### src/rtl/dds_pkg.sv
// Shared types and defaults for the DDS sweep controller slice.
package dds_pkg;

  typedef enum logic [2:0] {
    IDLE,
    CALC,
    APPLY,
    DWELL,
    DONE
  } dds_state_t;

  localparam int unsigned DEF_CLOCK_FREQUENCY = 100_000_000;
  localparam int unsigned DEF_ACC_W           = 32;
  localparam int unsigned DEF_FREQ_W          = 32;
  localparam int unsigned DEF_DWELL_W         = 24;

  // Shortest dwell that still lets the next increment finish before it is applied.
  function automatic int unsigned min_dwell(input int unsigned freq_w, input int unsigned acc_w);
    return freq_w + acc_w + 2;
  endfunction

endpackage

### src/rtl/dds_sweep_ctrl_if.sv
// Host/config and DDS-facing signals of the sweep controller.
interface dds_sweep_ctrl_if
  import dds_pkg::*;
#(
  parameter int unsigned FREQ_W  = DEF_FREQ_W,
  parameter int unsigned DWELL_W = DEF_DWELL_W,
  parameter int unsigned ACC_W   = DEF_ACC_W
);
  logic               cfg_valid;
  logic               cfg_ready;
  logic [FREQ_W-1:0]  start_freq;
  logic [FREQ_W-1:0]  stop_freq;
  logic [FREQ_W-1:0]  step_freq;
  logic [DWELL_W-1:0] dwell;
  logic               loop_en;
  logic               abort;
  logic [ACC_W-1:0]   phase_inc;
  logic               inc_valid;
  logic               phase_sync;
  logic               busy;
  logic               done;

  modport master (
    output cfg_valid, start_freq, stop_freq, step_freq, dwell, loop_en, abort,
    input  cfg_ready, phase_inc, inc_valid, phase_sync, busy, done
  );

  modport slave (
    input  cfg_valid, start_freq, stop_freq, step_freq, dwell, loop_en, abort,
    output cfg_ready, phase_inc, inc_valid, phase_sync, busy, done
  );
endinterface

### src/rtl/dds_inc_divider.sv
// Serial restoring divider: quotient = floor(freq * 2^ACC_W / CLOCK_FREQUENCY),
// one quotient bit per cycle, saturating to all-ones when freq >= CLOCK_FREQUENCY.
module dds_inc_divider
  import dds_pkg::*;
#(
  parameter int unsigned CLOCK_FREQUENCY = DEF_CLOCK_FREQUENCY,
  parameter int unsigned FREQ_W          = DEF_FREQ_W,
  parameter int unsigned ACC_W           = DEF_ACC_W
)(
  input  logic              clk,
  input  logic              rst,
  input  logic              clr,
  input  logic              start,
  input  logic [FREQ_W-1:0] freq,
  output logic              busy,
  output logic              done,
  output logic [ACC_W-1:0]  quotient
);
  localparam int unsigned N     = FREQ_W + ACC_W;
  localparam int unsigned REM_W = FREQ_W + 1;
  localparam int unsigned CNT_W = $clog2(N + 1);
  localparam logic [REM_W-1:0] DIVISOR = REM_W'(CLOCK_FREQUENCY);

  // num starts as the shifted numerator and fills with quotient bits from the LSB
  logic [N-1:0]     num;
  logic [REM_W-1:0] rem;
  logic [REM_W-1:0] trial;
  logic [CNT_W-1:0] cnt;
  logic             sat;
  logic             qbit;

  always_comb begin
    trial = {rem[REM_W-2:0], num[N-1]};
    qbit  = (trial >= DIVISOR);
  end

  always_ff @(posedge clk or posedge rst) begin
    if (rst) begin
      num  <= '0;
      rem  <= '0;
      cnt  <= '0;
      sat  <= 1'b0;
      busy <= 1'b0;
      done <= 1'b0;
    end else begin
      done <= 1'b0;
      if (clr) begin
        busy <= 1'b0;
      end else if (start) begin
        num  <= {freq, {ACC_W{1'b0}}};
        rem  <= '0;
        cnt  <= CNT_W'(N);
        sat  <= ({1'b0, freq} >= DIVISOR);
        busy <= 1'b1;
      end else if (busy) begin
        rem <= qbit ? (trial - DIVISOR) : trial;
        num <= {num[N-2:0], qbit};
        cnt <= cnt - CNT_W'(1);
        if (cnt == CNT_W'(1)) begin
          busy <= 1'b0;
          done <= 1'b1;
        end
      end
    end
  end

  assign quotient = sat ? '1 : num[ACC_W-1:0];

endmodule

### src/rtl/dds_sweep_ctrl.sv
// DDS sweep sequencer: tone / one-shot / looping linear frequency sweep with
// programmable dwell, driving phase_inc and the accumulator re-sync pulse.
module dds_sweep_ctrl
  import dds_pkg::*;
#(
  parameter int unsigned CLOCK_FREQUENCY = DEF_CLOCK_FREQUENCY,
  parameter int unsigned ACC_W           = DEF_ACC_W,
  parameter int unsigned FREQ_W          = DEF_FREQ_W,
  parameter int unsigned DWELL_W         = DEF_DWELL_W
)(
  input logic             clk,
  input logic             rst,
  dds_sweep_ctrl_if.slave bus
);
  localparam logic [DWELL_W-1:0] MIN_DW = DWELL_W'(min_dwell(FREQ_W, ACC_W));

  dds_state_t         state;
  logic [FREQ_W-1:0]  start_r, stop_r, step_r;
  logic [FREQ_W-1:0]  pend_r;
  logic [DWELL_W-1:0] dwell_r, cnt;
  logic               loop_r, up_r, tone_r;
  logic               pend_start, applied_stop;
  logic [ACC_W-1:0]   phase_inc_r;
  logic               inc_valid_r, phase_sync_r, done_r;

  logic               div_start, div_busy, div_done;
  logic [ACC_W-1:0]   div_q;

  logic [FREQ_W:0]    sum_w, diff_w, stop_w;
  logic [FREQ_W-1:0]  stepped, after;
  logic               pend_at_stop, dwell_end, sweep_end, go_apply;

  dds_inc_divider #(
    .CLOCK_FREQUENCY (CLOCK_FREQUENCY),
    .FREQ_W          (FREQ_W),
    .ACC_W           (ACC_W)
  ) u_div (
    .clk      (clk),
    .rst      (rst),
    .clr      (bus.abort),
    .start    (div_start),
    .freq     (pend_r),
    .busy     (div_busy),
    .done     (div_done),
    .quotient (div_q)
  );

  // pend_r is the frequency whose increment the divider holds for the next APPLY;
  // it advances at every APPLY so the next divide overlaps the current dwell.
  always_comb begin
    stop_w  = {1'b0, stop_r};
    sum_w   = {1'b0, pend_r} + {1'b0, step_r};
    diff_w  = {1'b0, pend_r} - {1'b0, step_r};
    stepped = stop_r;
    if (up_r) begin
      if (sum_w <= stop_w) stepped = sum_w[FREQ_W-1:0];
    end else begin
      if (!diff_w[FREQ_W] && (diff_w >= stop_w)) stepped = diff_w[FREQ_W-1:0];
    end
    pend_at_stop = (pend_r == stop_r);
    after        = pend_at_stop ? start_r : stepped;
    dwell_end    = (cnt == dwell_r);
    sweep_end    = (state == DWELL) && !tone_r && dwell_end && applied_stop && !loop_r;
    go_apply     = ((state == CALC) && div_done) ||
                   ((state == DWELL) && !tone_r && dwell_end && !sweep_end && !div_busy);
  end

  always_ff @(posedge clk or posedge rst) begin
    if (rst) begin
      state        <= IDLE;
      start_r      <= '0;
      stop_r       <= '0;
      step_r       <= '0;
      pend_r       <= '0;
      dwell_r      <= '0;
      cnt          <= '0;
      loop_r       <= 1'b0;
      up_r         <= 1'b0;
      tone_r       <= 1'b0;
      pend_start   <= 1'b0;
      applied_stop <= 1'b0;
      phase_inc_r  <= '0;
      inc_valid_r  <= 1'b0;
      phase_sync_r <= 1'b0;
      done_r       <= 1'b0;
      div_start    <= 1'b0;
    end else begin
      inc_valid_r  <= 1'b0;
      phase_sync_r <= 1'b0;
      done_r       <= 1'b0;
      div_start    <= 1'b0;
      if (bus.abort) begin
        state       <= IDLE;
        phase_inc_r <= '0;
      end else if (go_apply) begin
        state        <= APPLY;
        phase_inc_r  <= div_q;
        inc_valid_r  <= 1'b1;
        phase_sync_r <= pend_start;
        applied_stop <= pend_at_stop;
        pend_r       <= after;
        pend_start   <= pend_at_stop;
        div_start    <= 1'b1;
        cnt          <= DWELL_W'(1);
      end else begin
        case (state)
          IDLE: begin
            if (bus.cfg_valid) begin
              start_r    <= bus.start_freq;
              stop_r     <= bus.stop_freq;
              step_r     <= bus.step_freq;
              dwell_r    <= (bus.dwell < MIN_DW) ? MIN_DW : bus.dwell;
              loop_r     <= bus.loop_en;
              up_r       <= (bus.stop_freq >= bus.start_freq);
              tone_r     <= (bus.step_freq == '0) || (bus.start_freq == bus.stop_freq);
              pend_r     <= bus.start_freq;
              pend_start <= 1'b1;
              div_start  <= 1'b1;
              state      <= CALC;
            end
          end
          CALC: ;
          APPLY: begin
            state <= DWELL;
            cnt   <= cnt + DWELL_W'(1);
          end
          DWELL: begin
            if (sweep_end) begin
              state  <= DONE;
              done_r <= 1'b1;
            end else if (!tone_r && !dwell_end) begin
              cnt <= cnt + DWELL_W'(1);
            end
          end
          DONE:    state <= IDLE;
          default: state <= IDLE;
        endcase
      end
    end
  end

  assign bus.cfg_ready  = (state == IDLE) && !bus.abort;
  assign bus.busy       = (state != IDLE);
  assign bus.phase_inc  = phase_inc_r;
  assign bus.inc_valid  = inc_valid_r;
  assign bus.phase_sync = phase_sync_r;
  assign bus.done       = done_r;

endmodule

### src/flat_wrapper.sv
// flat-port wrapper written by rule: the top's interface ports become plain ports
module dds_sweep_ctrl_flat import dds_pkg::*;
#(
  parameter int unsigned CLOCK_FREQUENCY = DEF_CLOCK_FREQUENCY,
  parameter int unsigned ACC_W           = DEF_ACC_W,
  parameter int unsigned FREQ_W          = DEF_FREQ_W,
  parameter int unsigned DWELL_W         = DEF_DWELL_W
)
  (clk, rst, bus_cfg_valid, bus_start_freq, bus_stop_freq, bus_step_freq, bus_dwell, bus_loop_en, bus_abort, bus_cfg_ready, bus_phase_inc, bus_inc_valid, bus_phase_sync, bus_busy, bus_done);
  dds_sweep_ctrl_if #(.FREQ_W(FREQ_W), .DWELL_W(DWELL_W), .ACC_W(ACC_W)) bus_i ();
  input logic clk;
  input logic rst;
  input wire logic [$bits(bus_i.cfg_valid)-1:0] bus_cfg_valid;
  input wire logic [$bits(bus_i.start_freq)-1:0] bus_start_freq;
  input wire logic [$bits(bus_i.stop_freq)-1:0] bus_stop_freq;
  input wire logic [$bits(bus_i.step_freq)-1:0] bus_step_freq;
  input wire logic [$bits(bus_i.dwell)-1:0] bus_dwell;
  input wire logic [$bits(bus_i.loop_en)-1:0] bus_loop_en;
  input wire logic [$bits(bus_i.abort)-1:0] bus_abort;
  output wire logic [$bits(bus_i.cfg_ready)-1:0] bus_cfg_ready;
  output wire logic [$bits(bus_i.phase_inc)-1:0] bus_phase_inc;
  output wire logic [$bits(bus_i.inc_valid)-1:0] bus_inc_valid;
  output wire logic [$bits(bus_i.phase_sync)-1:0] bus_phase_sync;
  output wire logic [$bits(bus_i.busy)-1:0] bus_busy;
  output wire logic [$bits(bus_i.done)-1:0] bus_done;
  assign bus_i.cfg_valid = bus_cfg_valid;
  assign bus_i.start_freq = bus_start_freq;
  assign bus_i.stop_freq = bus_stop_freq;
  assign bus_i.step_freq = bus_step_freq;
  assign bus_i.dwell = bus_dwell;
  assign bus_i.loop_en = bus_loop_en;
  assign bus_i.abort = bus_abort;
  assign bus_cfg_ready = bus_i.cfg_ready;
  assign bus_phase_inc = bus_i.phase_inc;
  assign bus_inc_valid = bus_i.inc_valid;
  assign bus_phase_sync = bus_i.phase_sync;
  assign bus_busy = bus_i.busy;
  assign bus_done = bus_i.done;
  dds_sweep_ctrl #(.CLOCK_FREQUENCY(CLOCK_FREQUENCY), .ACC_W(ACC_W), .FREQ_W(FREQ_W), .DWELL_W(DWELL_W)) u_core (.clk(clk), .rst(rst), .bus(bus_i));
endmodule
### config.mk
export PLATFORM = asap7
export DESIGN_NAME = dds_sweep_ctrl_flat
export DESIGN_NICKNAME = d
export VERILOG_FILES = /design/src/rtl/dds_pkg.sv /design/src/rtl/dds_sweep_ctrl_if.sv /design/src/rtl/dds_inc_divider.sv /design/src/rtl/dds_sweep_ctrl.sv /design/src/flat_wrapper.sv
export SDC_FILE = /design/constraint.sdc
export NUM_CORES = 1
export LEC_CHECK = 0
export CAP_MARGIN = 10
export CORE_MARGIN = 1.5
export CORE_UTILIZATION = 40
export CORNER = BC
export CTS_CLUSTER_SIZE = 10
export DETAILED_ROUTE_END_ITERATION = 12
export DONT_BUFFER_PORTS = 1
export GPL_TIMING_DRIVEN = 0
export PLACE_DENSITY_LB_ADDON = 0.3
export REMOVE_ABC_BUFFERS = 1
export SLEW_MARGIN = 20
export SYNTH_ARGS = -nofsm -noshare
export SYNTH_HDL_FRONTEND = slang
export SYNTH_SLANG_ARGS = --single-unit
### constraint.sdc
# times in ps, capacitances in fF
create_clock -name clk -period 1020 [get_ports clk]
set_input_delay 204 -clock clk [delete_from_list [all_inputs] [get_ports clk]]
set_output_delay 204 -clock clk [all_outputs]
set_load 10 [all_outputs]
## Word-level counts from Yosys, hierarchy flattened

Index checks and enable logic that the tools add are counted.

| word-level totals | value |
|---|---|
| flip-flop bits (word level) | 326 |
| bits of input ports | 125 |
| output and inout port bits | 37 |
| logic and storage cells | 132 |

| cells by class | value |
|---|---|
| $add $sub $neg | 5 |
| magnitude comparators | 6 |
| equal/unequal tests | 12 |
| mux-type cells | 50 |
| bitwise gates (word level) | 2 |
| reduce and logical (&&, ||, !) cells | 34 |

Operators with widths:

| kind | number |
|---|---|
| 32-bit two-way mux | 13 |
| 64-bit two-way mux | 2 |
| 24-bit two-way mux | 4 |
| 32-bit == test | 2 |
| 24-bit case mux with 2 select lines | 1 |
| 32-bit by 32-bit adder with 33-bit output | 1 |
| 33-bit by 27-bit >= comparator with 1-bit output, second input constant | 1 |
| 33-bit by 32-bit >= comparator with 1-bit output | 1 |
| 33-bit by 32-bit <= comparator with 1-bit output | 1 |
| 32-bit by 32-bit subtractor with 33-bit output | 1 |
| 32-bit by 27-bit >= comparator with 1-bit output, second input constant | 1 |
| 32-bit >= comparator | 1 |
| 32-bit logical NOT | 1 |
| 32-bit by 27-bit subtractor with 32-bit output, second input constant | 1 |
| 24-bit by 1-bit adder with 24-bit output, second input constant | 1 |
| 24-bit == test | 1 |
| 24-bit by 7-bit less-than comparator with 1-bit output, second input constant | 1 |
| 1-bit two-way mux | 23 |
| 7-bit two-way mux | 2 |
| 3-bit two-way mux | 4 |
| 3-bit case mux with 4 select lines | 1 |
| 1-bit logical AND | 10 |
| 4-bit AND reduction | 2 |
| 2-bit nonzero test | 4 |
| 15 further kinds | 29 |

## Logic depth before layout (Yosys ltp)

Gate-level depths: netlist of the first run.

| logic depth | value |
|---|---|
| depth after elaboration | 11 |
| gate-level depth with buffers | 20 |
| mapped depth without buffers | 16 |

## Hierarchy

Synthesis of the first run repeated with hierarchy kept, for this count alone.

| unflattened totals | value |
|---|---|
| cell total of the unflattened synthesis | 2691 |
| area, all modules | 372.388 um^2 |

Modules (own cells, without submodules):

| module | times used | cells each | area an instance (um^2) | sequential area each (um^2) |
|---|---|---|---|---|
| dds_sweep_ctrl | 1 | 2204 | 292.854 | 83.398 |
| dds_inc_divider | 1 | 487 | 79.534 | 40.182 |

## Least setup slack after synthesis of the first run

No wires, ideal clock.

| timing | value |
|---|---|
| path type | input to register |
| from | in bus_abort |
| to | reg u_core.cnt[23] |
| library setup time | 14.6 ps |
| data arrival time | 532.1 ps |
| data required time | 1005.4 ps |
| slack | 473.2 ps |
| stages | 11 |
| path buffers | 1 |
| path through | BUFx2 -> OR5x1 -> AO211x2 -> OR4x1 -> OR3x1 -> OR3x1 -> OR5x1 -> OR4x1 -> OR4x1 -> XOR2x2 -> AND2x2 |

| on the way | value |
|---|---|
| word-level cells in the longest chain between the ends | 2 |

Ends and longest elaborated chain:

| what | line | text |
|---|---|---|
| from (decl) | flat_wrapper.sv:19 | `input wire logic [$bits(bus_i.abort)-1:0] bus_abort;` |
| 1-bit NOT (no line) | - |  |
| 4-bit AND reduction (no line) | - |  |
| to (signal assigned) | dds_sweep_ctrl.sv:125 | `cnt <= cnt + DWELL_W'(1);` |
| to (signal assigned) | dds_sweep_ctrl.sv:132 | `cnt <= cnt + DWELL_W'(1);` |
| to (decl) | dds_sweep_ctrl.sv:20 | `logic [DWELL_W-1:0] dwell_r, cnt;` |

No other way between the ends.
A chain may end at the register's enable or synchronous reset.

## Final worst setup path of the first run

| timing | value |
|---|---|
| from | reg u_core.pend_r[1] |
| to | reg u_core.pend_r[13] |

| on the way | value |
|---|---|
| word-level cells in the longest chain between the ends | 7 |
| elaborated cells between the ends (all ways) | 12 |
| those cells by class | add/sub (2); order compare (2); eq/ne (1); mux (5); reduce/logical (2) |

Ends and longest elaborated chain:

| what | line | text |
|---|---|---|
| from (decl) | dds_sweep_ctrl.sv:19 | `logic [FREQ_W-1:0] pend_r;` |
| from (signal assigned) | dds_sweep_ctrl.sv:101 | `pend_r <= after;` |
| from (signal assigned) | dds_sweep_ctrl.sv:116 | `pend_r <= bus.start_freq;` |
| 32-bit by 32-bit subtractor with 33-bit output | dds_sweep_ctrl.sv:53 | `diff_w = {1'b0, pend_r} - {1'b0, step_r};` |
| 33-bit by 32-bit >= comparator with 1-bit output / 1-bit logical NOT (equally long branches) | dds_sweep_ctrl.sv:58 | `if (!diff_w[FREQ_W] && (diff_w >= stop_w)) stepped = diff_w[FREQ_W-1:0];` |
| 1-bit logical AND | dds_sweep_ctrl.sv:58 |  |
| 32-bit two-way mux | dds_sweep_ctrl.sv:58 |  |
| 32-bit two-way mux | dds_sweep_ctrl.sv:55 | `if (up_r) begin` |
| 32-bit two-way mux (*) | dds_sweep_ctrl.sv:61 | `after = pend_at_stop ? start_r : stepped;` |
| 32-bit two-way mux (*) | dds_sweep_ctrl.sv:95 | `end else if (go_apply) begin` |

Every way passes the cells marked *; elsewhere a longest branch is shown, timed or not.

==> results of run 1 <==
## sequential cells by signal, indices dropped and copies added, names as in the netlist
signal / count
u_core.div_start: 1
u_core.start_r: 32
u_core.pend_start: 1
u_core.pend_r: 32
u_core.bus.done: 1
u_core.u_div.done: 1
u_core.stop_r: 32
u_core.u_div.num: 64
u_core.dwell_r: 24
u_core.cnt: 24
u_core.u_div.sat: 1
u_core.u_div.busy: 1
u_core.tone_r: 1
u_core.loop_r: 1
u_core.bus.phase_inc: 32
u_core.bus.phase_sync: 1
u_core.step_r: 32
u_core.u_div.rem: 32
u_core.applied_stop: 1
u_core.bus.inc_valid: 1
u_core.state: 3
u_core.u_div.cnt: 7
u_core.up_r: 1
## power by group
part           switching, mW  leakage [nW]  total, mW  internal [mW]
clock network          0.210          12.3      0.540          0.330
registers              0.175          36.7      0.715          0.540
logic                  0.917           182       1.87          0.952
## worst max-delay path: stages (launching register included)
cell	delay, ps
DFFASRHQNx1	64
INVx1	24
FAx1	23
MAJx2	27
AOI21x1	17
AO221x1	36
AOI211x1	37
XNOR2x2	35
XNOR2x2	24
AND4x1	28
AND3x1	20
AO221x1	26
AOI211x1	61
OAI21x1	64
BUFx6f	28
BUFx10	20
BUFx6f	20
AOI21x1	8
OA211x2	24
AO32x1	23
## per-layer routing
| metal | wire length (um) | part of all wire [%] | vias up |
|---|---|---|---|
| M5 | 450 | 4.4 | 10 |
| M2 | 3710 | 36 | 15900 |
| M3 | 4780 | 47 | 1838 |
| M7 | 0 | 0 | - |
| M4 | 1240 | 12 | 229 |
| M6 | 2 | 0.020 | 0 |
| M1 | - | - | 9915 |
## final cells by class
cell class                 instances  area, um2  share of cell area [%]
timing repair buffer              29       8.31                    2.03
clock buffer                      39       11.8                    2.88
tie                              326       14.3                    3.48
inverter                         252       11.1                    2.70
tap                              283       8.25                    2.01
clock inverter                     3      0.656                   0.160
sequential                       326        124                    30.2
multi-input combinational       2020        232                    56.6
## logic make-up after synthesis
logic type	count (synthesis)	synth area share, %
xor+xnor	243	10.3
fa+ha+maj	58	2.04
compound gates	815	26.7
other cells	1	0.0115
simple gates	904	21.9
flops	326	32.5
buf+inv	442	6.56
## metrics by stage
step,total power [mW],hold WS [ps],cell area [um2],std cells
3_5_place_dp,2.57,38.5,396,3232
4_1_cts,3.11,34.5,409,3274
3_3_place_gp,2.58,38.4,389,3207
2_1_floorplan,2.33,37.2,380,2924
6_report,3.12,36.9,410,3278
5_1_grt,3.21,37.5,410,3278
## how the worst max path moves through the flow
stage	from	to	slack (ps)	depth (start not counted)
2_1_floorplan	bus_abort	u_core.pend_r[9]	141	8
3_3_place_gp	bus_abort	u_core.pend_r[9]	-71	8
3_5_place_dp	u_core.pend_r[1]	u_core.pend_r[13]	404	19
4_1_cts	u_core.pend_r[1]	u_core.pend_r[13]	397	19
5_1_grt	u_core.pend_r[1]	u_core.pend_r[13]	377	19
6_report	u_core.pend_r[1]	u_core.pend_r[13]	385	19
## placed cells by master, fill, tap and decap left out, types with 58 or more instances in the layout
| cell | n |
|---|---|
| OA21x2 | 169 |
| XNOR2x2 | 143 |
| AO21x1 | 136 |
| AND2x2 | 154 |
| AND3x1 | 121 |
| INVx1 | 250 |
| XOR2x2 | 100 |
| NAND2x1 | 244 |
| AOI211x1 | 58 |
| OA211x2 | 94 |
| OR2x2 | 106 |
| OAI22x1 | 65 |
| DFFASRHQNx1 | 326 |
| TIEHIx1 | 326 |
| AND4x1 | 64 |
## synthesized netlist by cell type (all sizes together) (20+ instances only)
cell type  count  area [um2]
OA21         169        17.2
AO32          36        4.20
XOR2         100        16.0
XNOR2        143        22.9
OR4           54        5.51
MAJ           56        7.35
OR5           20        2.33
BUF          190        13.9
DFFASRHQN    326         124
AND3         122        10.7
AOI21         41        4.78
OR2          106        9.27
NOR2          54        4.72
AOI211        58        10.1
AND2         155        13.6
OR3           51        4.46
INV          252        11.0
AO221         56        8.16
NAND2        246        21.5
OAI21         50        5.83
OA211         94        11.0
AND4          64        6.53
AO21         137        12.0
OAI22         65        9.48
AO22          39        5.12
==> flow_summary.json, run 1 <==
{
  "drc_errors": 0,
  "postSynthAreaPerCell_um2": 0.136,
  "status": "complete, no violations",
  "yosysWarnings": 1,
  "nets": 3120,
  "drive_above_1_share_pct": 31.7,
  "max_freq_mhz": 1580,
  "synth_flop_cell": "DFFASRHQNx1",
  "cts-root-buf": "BUFx8",
  "io_buffers": 0,
  "slew_headroom_pct": 30.1,
  "dr.pass1.iters": 4,
  "ys_ff_latch": 326,
  "endpoint_kind": "register",
  "r2r_setup_slack_ps": 385,
  "hpwl_um": 7900,
  "fin_setup_tns_ps": 0,
  "post-route-period-util_pct": 62.2,
  "min_to": "u_core.u_div.rem[4]",
  "syn_inst": 2789,
  "rows": 113,
  "track_usage_pct": 10.3,
  "ctsResizeCount": 0,
  "r2r_start": "u_core.pend_r[1]",
  "maxCapViolations": 0,
  "synthDistinctLibCells": 40,
  "cts-htree-levels": 2,
  "ys_seq_area_share_pct": 32.5,
  "cts_buffers": 38,
  "grt_pass1_vias": 24200,
  "holdCritPathClass": "reg2reg",
  "fillers": 4647,
  "busiest_layer": "M2",
  "worst_pin_slew_ps": 224,
  "die-width_um": 33.8,
  "insertion_delay_ps": 74,
  "hold_buffers": 0,
  "use_m3_pct": 20.1,
  "rsz0062_at_grt": "false",
  "coreArea_um2": 939,
  "crit_type": "reg2reg",
  "ant_nets": 0,
  "clock_sinks": 326,
  "r2r_cells": 19,
  "post-route-min-period_ps": 635,
  "powerDensity_nw_per_um2": 7630,
  "dp_slack_ps": 404,
  "required_ps": 1085,
  "max-vdd-ir-drop_v": 0.00282,
  "io_pins": 162,
  "synthToLayoutAreaGrowth_pct": 7.78,
  "grt_max_degree": 80,
  "async_flop_share_pct": 100,
  "cts_tree": "built",
  "die-area_um2": 1140,
  "drt-initial-drc-count": 625,
  "fp.dieH_um": 33.8,
  "grt_first_pass_wirelength_um": 14800,
  "fin_util_pct": 43.6,
  "hold_viol_final": 0,
  "syn_area_um2": 380,
  "cts_setup_buffers": 0,
  "clockBufferDepth": 3,
  "wire_per_inst_um": 3.11,
  "critPathLaunchType": "register",
  "slew_violations": 0,
  "hold_depth": 1,
  "clock_skew_ps": 8.38,
  "start_util_pct": 40.5,
  "gp_congestion": 0.615,
  "setup_viol_count_final": 0,
  "arrival_ps": 700,
  "clk_pin_slew_ps": 9,
  "r2r_end": "u_core.pend_r[13]",
  "grtUsagem2_pct": 23.6,
  "hp-start": "u_core.u_div.rem[3]",
  "routed_wl_um": 10200,
  "vias_per_cell": 8.52,
  "grt_use_m4_pct": 3.92,
  "p_leak_nw": 231,
  "fin_ws_ps": 385,
  "vias": 27900,
  "gr-total-overflow": 0,
  "diodes": 0,
  "critPathMaxFanout": 14
}
(Power assumes the default switching activity.)
==> run 2, diff against run 1 <==
==> constraint.sdc (replaced) <==
# times in ps, capacitances in fF
create_clock -name clk -period 570 [get_ports clk]
set_input_delay 114 -clock clk [delete_from_list [all_inputs] [get_ports clk]]
set_output_delay 114 -clock clk [all_outputs]
set_load 10 [all_outputs]
==> run 2 against run 1 <==
Combinational power grew 80%; largest cell class unchanged; core utilization is essentially flat; flip-flop and latch count is the same; clock skew grew 0.47 ps; clock power grew 79%; power grew 79%; critical path type unchanged; maximum frequency grew 13%; largest power group unchanged; global-route usage is essentially flat; sequential share of layout area is essentially flat; count of clock-buffer cells in the layout is the same.
==> flow_summary.json, run 2 (same netlist as run 1, synthesis figures left out) <==
{
  "status": "complete, no violations",
  "grt_pass1_vias": 24200,
  "die-width_um": 33.8,
  "hpwl_um": 7900,
  "postPlaceCellArea_um2": 396,
  "cts-root-buf": "BUFx8",
  "maxCapViolations": 0,
  "clockBufferDepth": 3,
  "power_mw": 5.60,
  "largest_reg_flops": 64,
  "post-route-min-period_ps": 559,
  "final_cell_mix": "326 x DFFASRHQNx1, 326 x TIEHIx1, 250 x INVx1",
  "cts-htree-levels": 2,
  "dr.pass1.iters": 4,
  "slew_violations": 0,
  "path_cells": "AND2x2 > FAx1 > MAJx2 > OA211x2 > OAI21x1 > AO21x1 > AO21x1 > AO21x1 > NAND2x2 > AND2x2 > AND3x1 > AO32x1 > OR2x2 > AO221x1 > AO31x2",
  "io_pins": 162,
  "routed_wl_um": 10200,
  "grt_max_degree": 80,
  "nets": 3123,
  "rsz0062_at_grt": "false",
  "gr-total-overflow": 0,
  "clkPwrFrac_pct": 17.2,
  "drt-initial-drc-count": 564,
  "critPathTopFamily": "compound AO/OA/AOI/OAI gates",
  "wire_per_inst_um": 3.12,
  "cts_tree": "built",
  "die-area_um2": 1140,
  "p_comb_share_pct": 59.9,
  "cpMostUsedCell": "AO21x1",
  "path_buf_inv": 0,
  "slowest_delay_ps": 62,
  "max-vdd-ir-drop_v": 0.00488,
  "dp_slack_ps": -45.7,
  "coreArea_um2": 939,
  "endpoint_kind": "register",
  "critPathMaxFanout": 34,
  "holdCritPathClass": "in2reg",
  "drc_errors": 0,
  "diodes": 0,
  "arrival_ps": 614,
  "insertion_delay_ps": 75,
  "clock_skew_ps": 8.84,
  "ant_nets": 0,
  "crit_type": "reg2reg",
  "fin_setup_tns_ps": 0,
  "max_freq_mhz": 1790,
  "hold_buffers": 0,
  "post-route-period-util_pct": 98.1,
  "gp_congestion": 0.615,
  "intPower_mw": 3.27,
  "synthToLayoutAreaGrowth_pct": 7.81,
  "track_usage_pct": 10.3,
  "cts_buffers": 38,
  "fin_ws_ps": 10.6,
  "switching_share_pct": 41.7,
  "worst_pin_slew_ps": 182,
  "rows": 113,
  "drive_above_1_share_pct": 31.8,
  "io_buffers": 0,
  "regMostFlops": "u_core.u_div.num",
  "fp.dieH_um": 33.8,
  "setup_viol_count_final": 0,
  "seqPwrFrac_pct": 22.8,
  "hold_viol_final": 0,
  "powerDensity_nw_per_um2": 13700,
  "grt_first_pass_wirelength_um": 14900,
  "critPathLaunchType": "register",
  "vias": 28000,
  "whs_ps": 35.6,
  "clk_pin_slew_ps": 9,
  "slew_headroom_pct": 43.1,
  "vias_per_cell": 8.54,
  "p_leak_nw": 231,
  "p_sw_mw": 2.34,
  "cp_slowest_cell": "DFFASRHQNx1",
  "start_util_pct": 40.5,
  "design_area_um2": 410,
  "required_ps": 625,
  "clock_sinks": 326
}
## run 2: changes by cell type in the layout (fill, tap and decap cells not counted), sizes merged
cell	delta
AO21	+1
BUF	+1
OAI21	+1
## run 2: path summary, 6_finish.rpt
check,startpoint,endpoint,slack (ps),depth (start not counted)
setup / recovery,u_core.pend_r[0],u_core.pend_r[5],11,15
hold / removal,bus_abort,u_core.bus.phase_inc[22],36,1
setup reg to reg,u_core.pend_r[0],u_core.pend_r[5],11,15
hold reg to reg,u_core.u_div.rem[3],u_core.u_div.rem[4],36,1
max in group asynchronous,rst,u_core.step_r[8],376,4
min in group asynchronous,rst,u_core.bus.phase_inc[23],37,1
## run 2: layout make-up
| type | instances | area, um2 |
|---|---|---|
| fillers | 4652 | 529 |
| multi-input cells | 2022 | 232 |
| flip-flops and latches | 326 | 124 |
| tie cells | 326 | 14.3 |
| clock buffers | 39 | 11.8 |
| inverters | 252 | 11.1 |
| well taps | 283 | 8.25 |
| repair buffers | 30 | 8.16 |
| clock inverters | 3 | 0.656 |
## run 2: routing by layer
metal | wire length [um] | vias up | part of all wire, % | track usage, %
M5 | 443 | 6 | 4.3 | 2.90
M2 | 3710 | 16000 | 36 | 23.6
M3 | 4810 | 1833 | 47 | 20.2
M1 | - | 9925 | - | -
M4 | 1270 | 227 | 12 | 3.97
M7 | 0 | - | 0 | 0
M6 | 2 | 0 | 0.020 | 0
## run 2: power groups by stage
stage	Combinational [mW]	Clock [mW]	Sequential, mW
after floorplan	2.92	0	1.25
after global placement	3.29	0	1.32
after detailed placement	3.30	0	1.29
after CTS	3.33	0.973	1.28
after global routing	3.46	1.01	1.30
final	3.36	0.966	1.28
## run 2: what timing repair did
item,in CTS,in global routing
setup endpoints to repair,31,1
gates cloned,1,1
setup buffers,2,1
pin swaps,3,1
hold endpoints to repair,0,0
gates resized for setup,2,0
## run 2: through the flow
step	utilization, %	instances
after global routing	43.6	3281
final	43.6	3281
after global placement	41.4	3207
after floorplan	-	2924
after CTS	43.6	3277
after detailed placement	42.2	3232
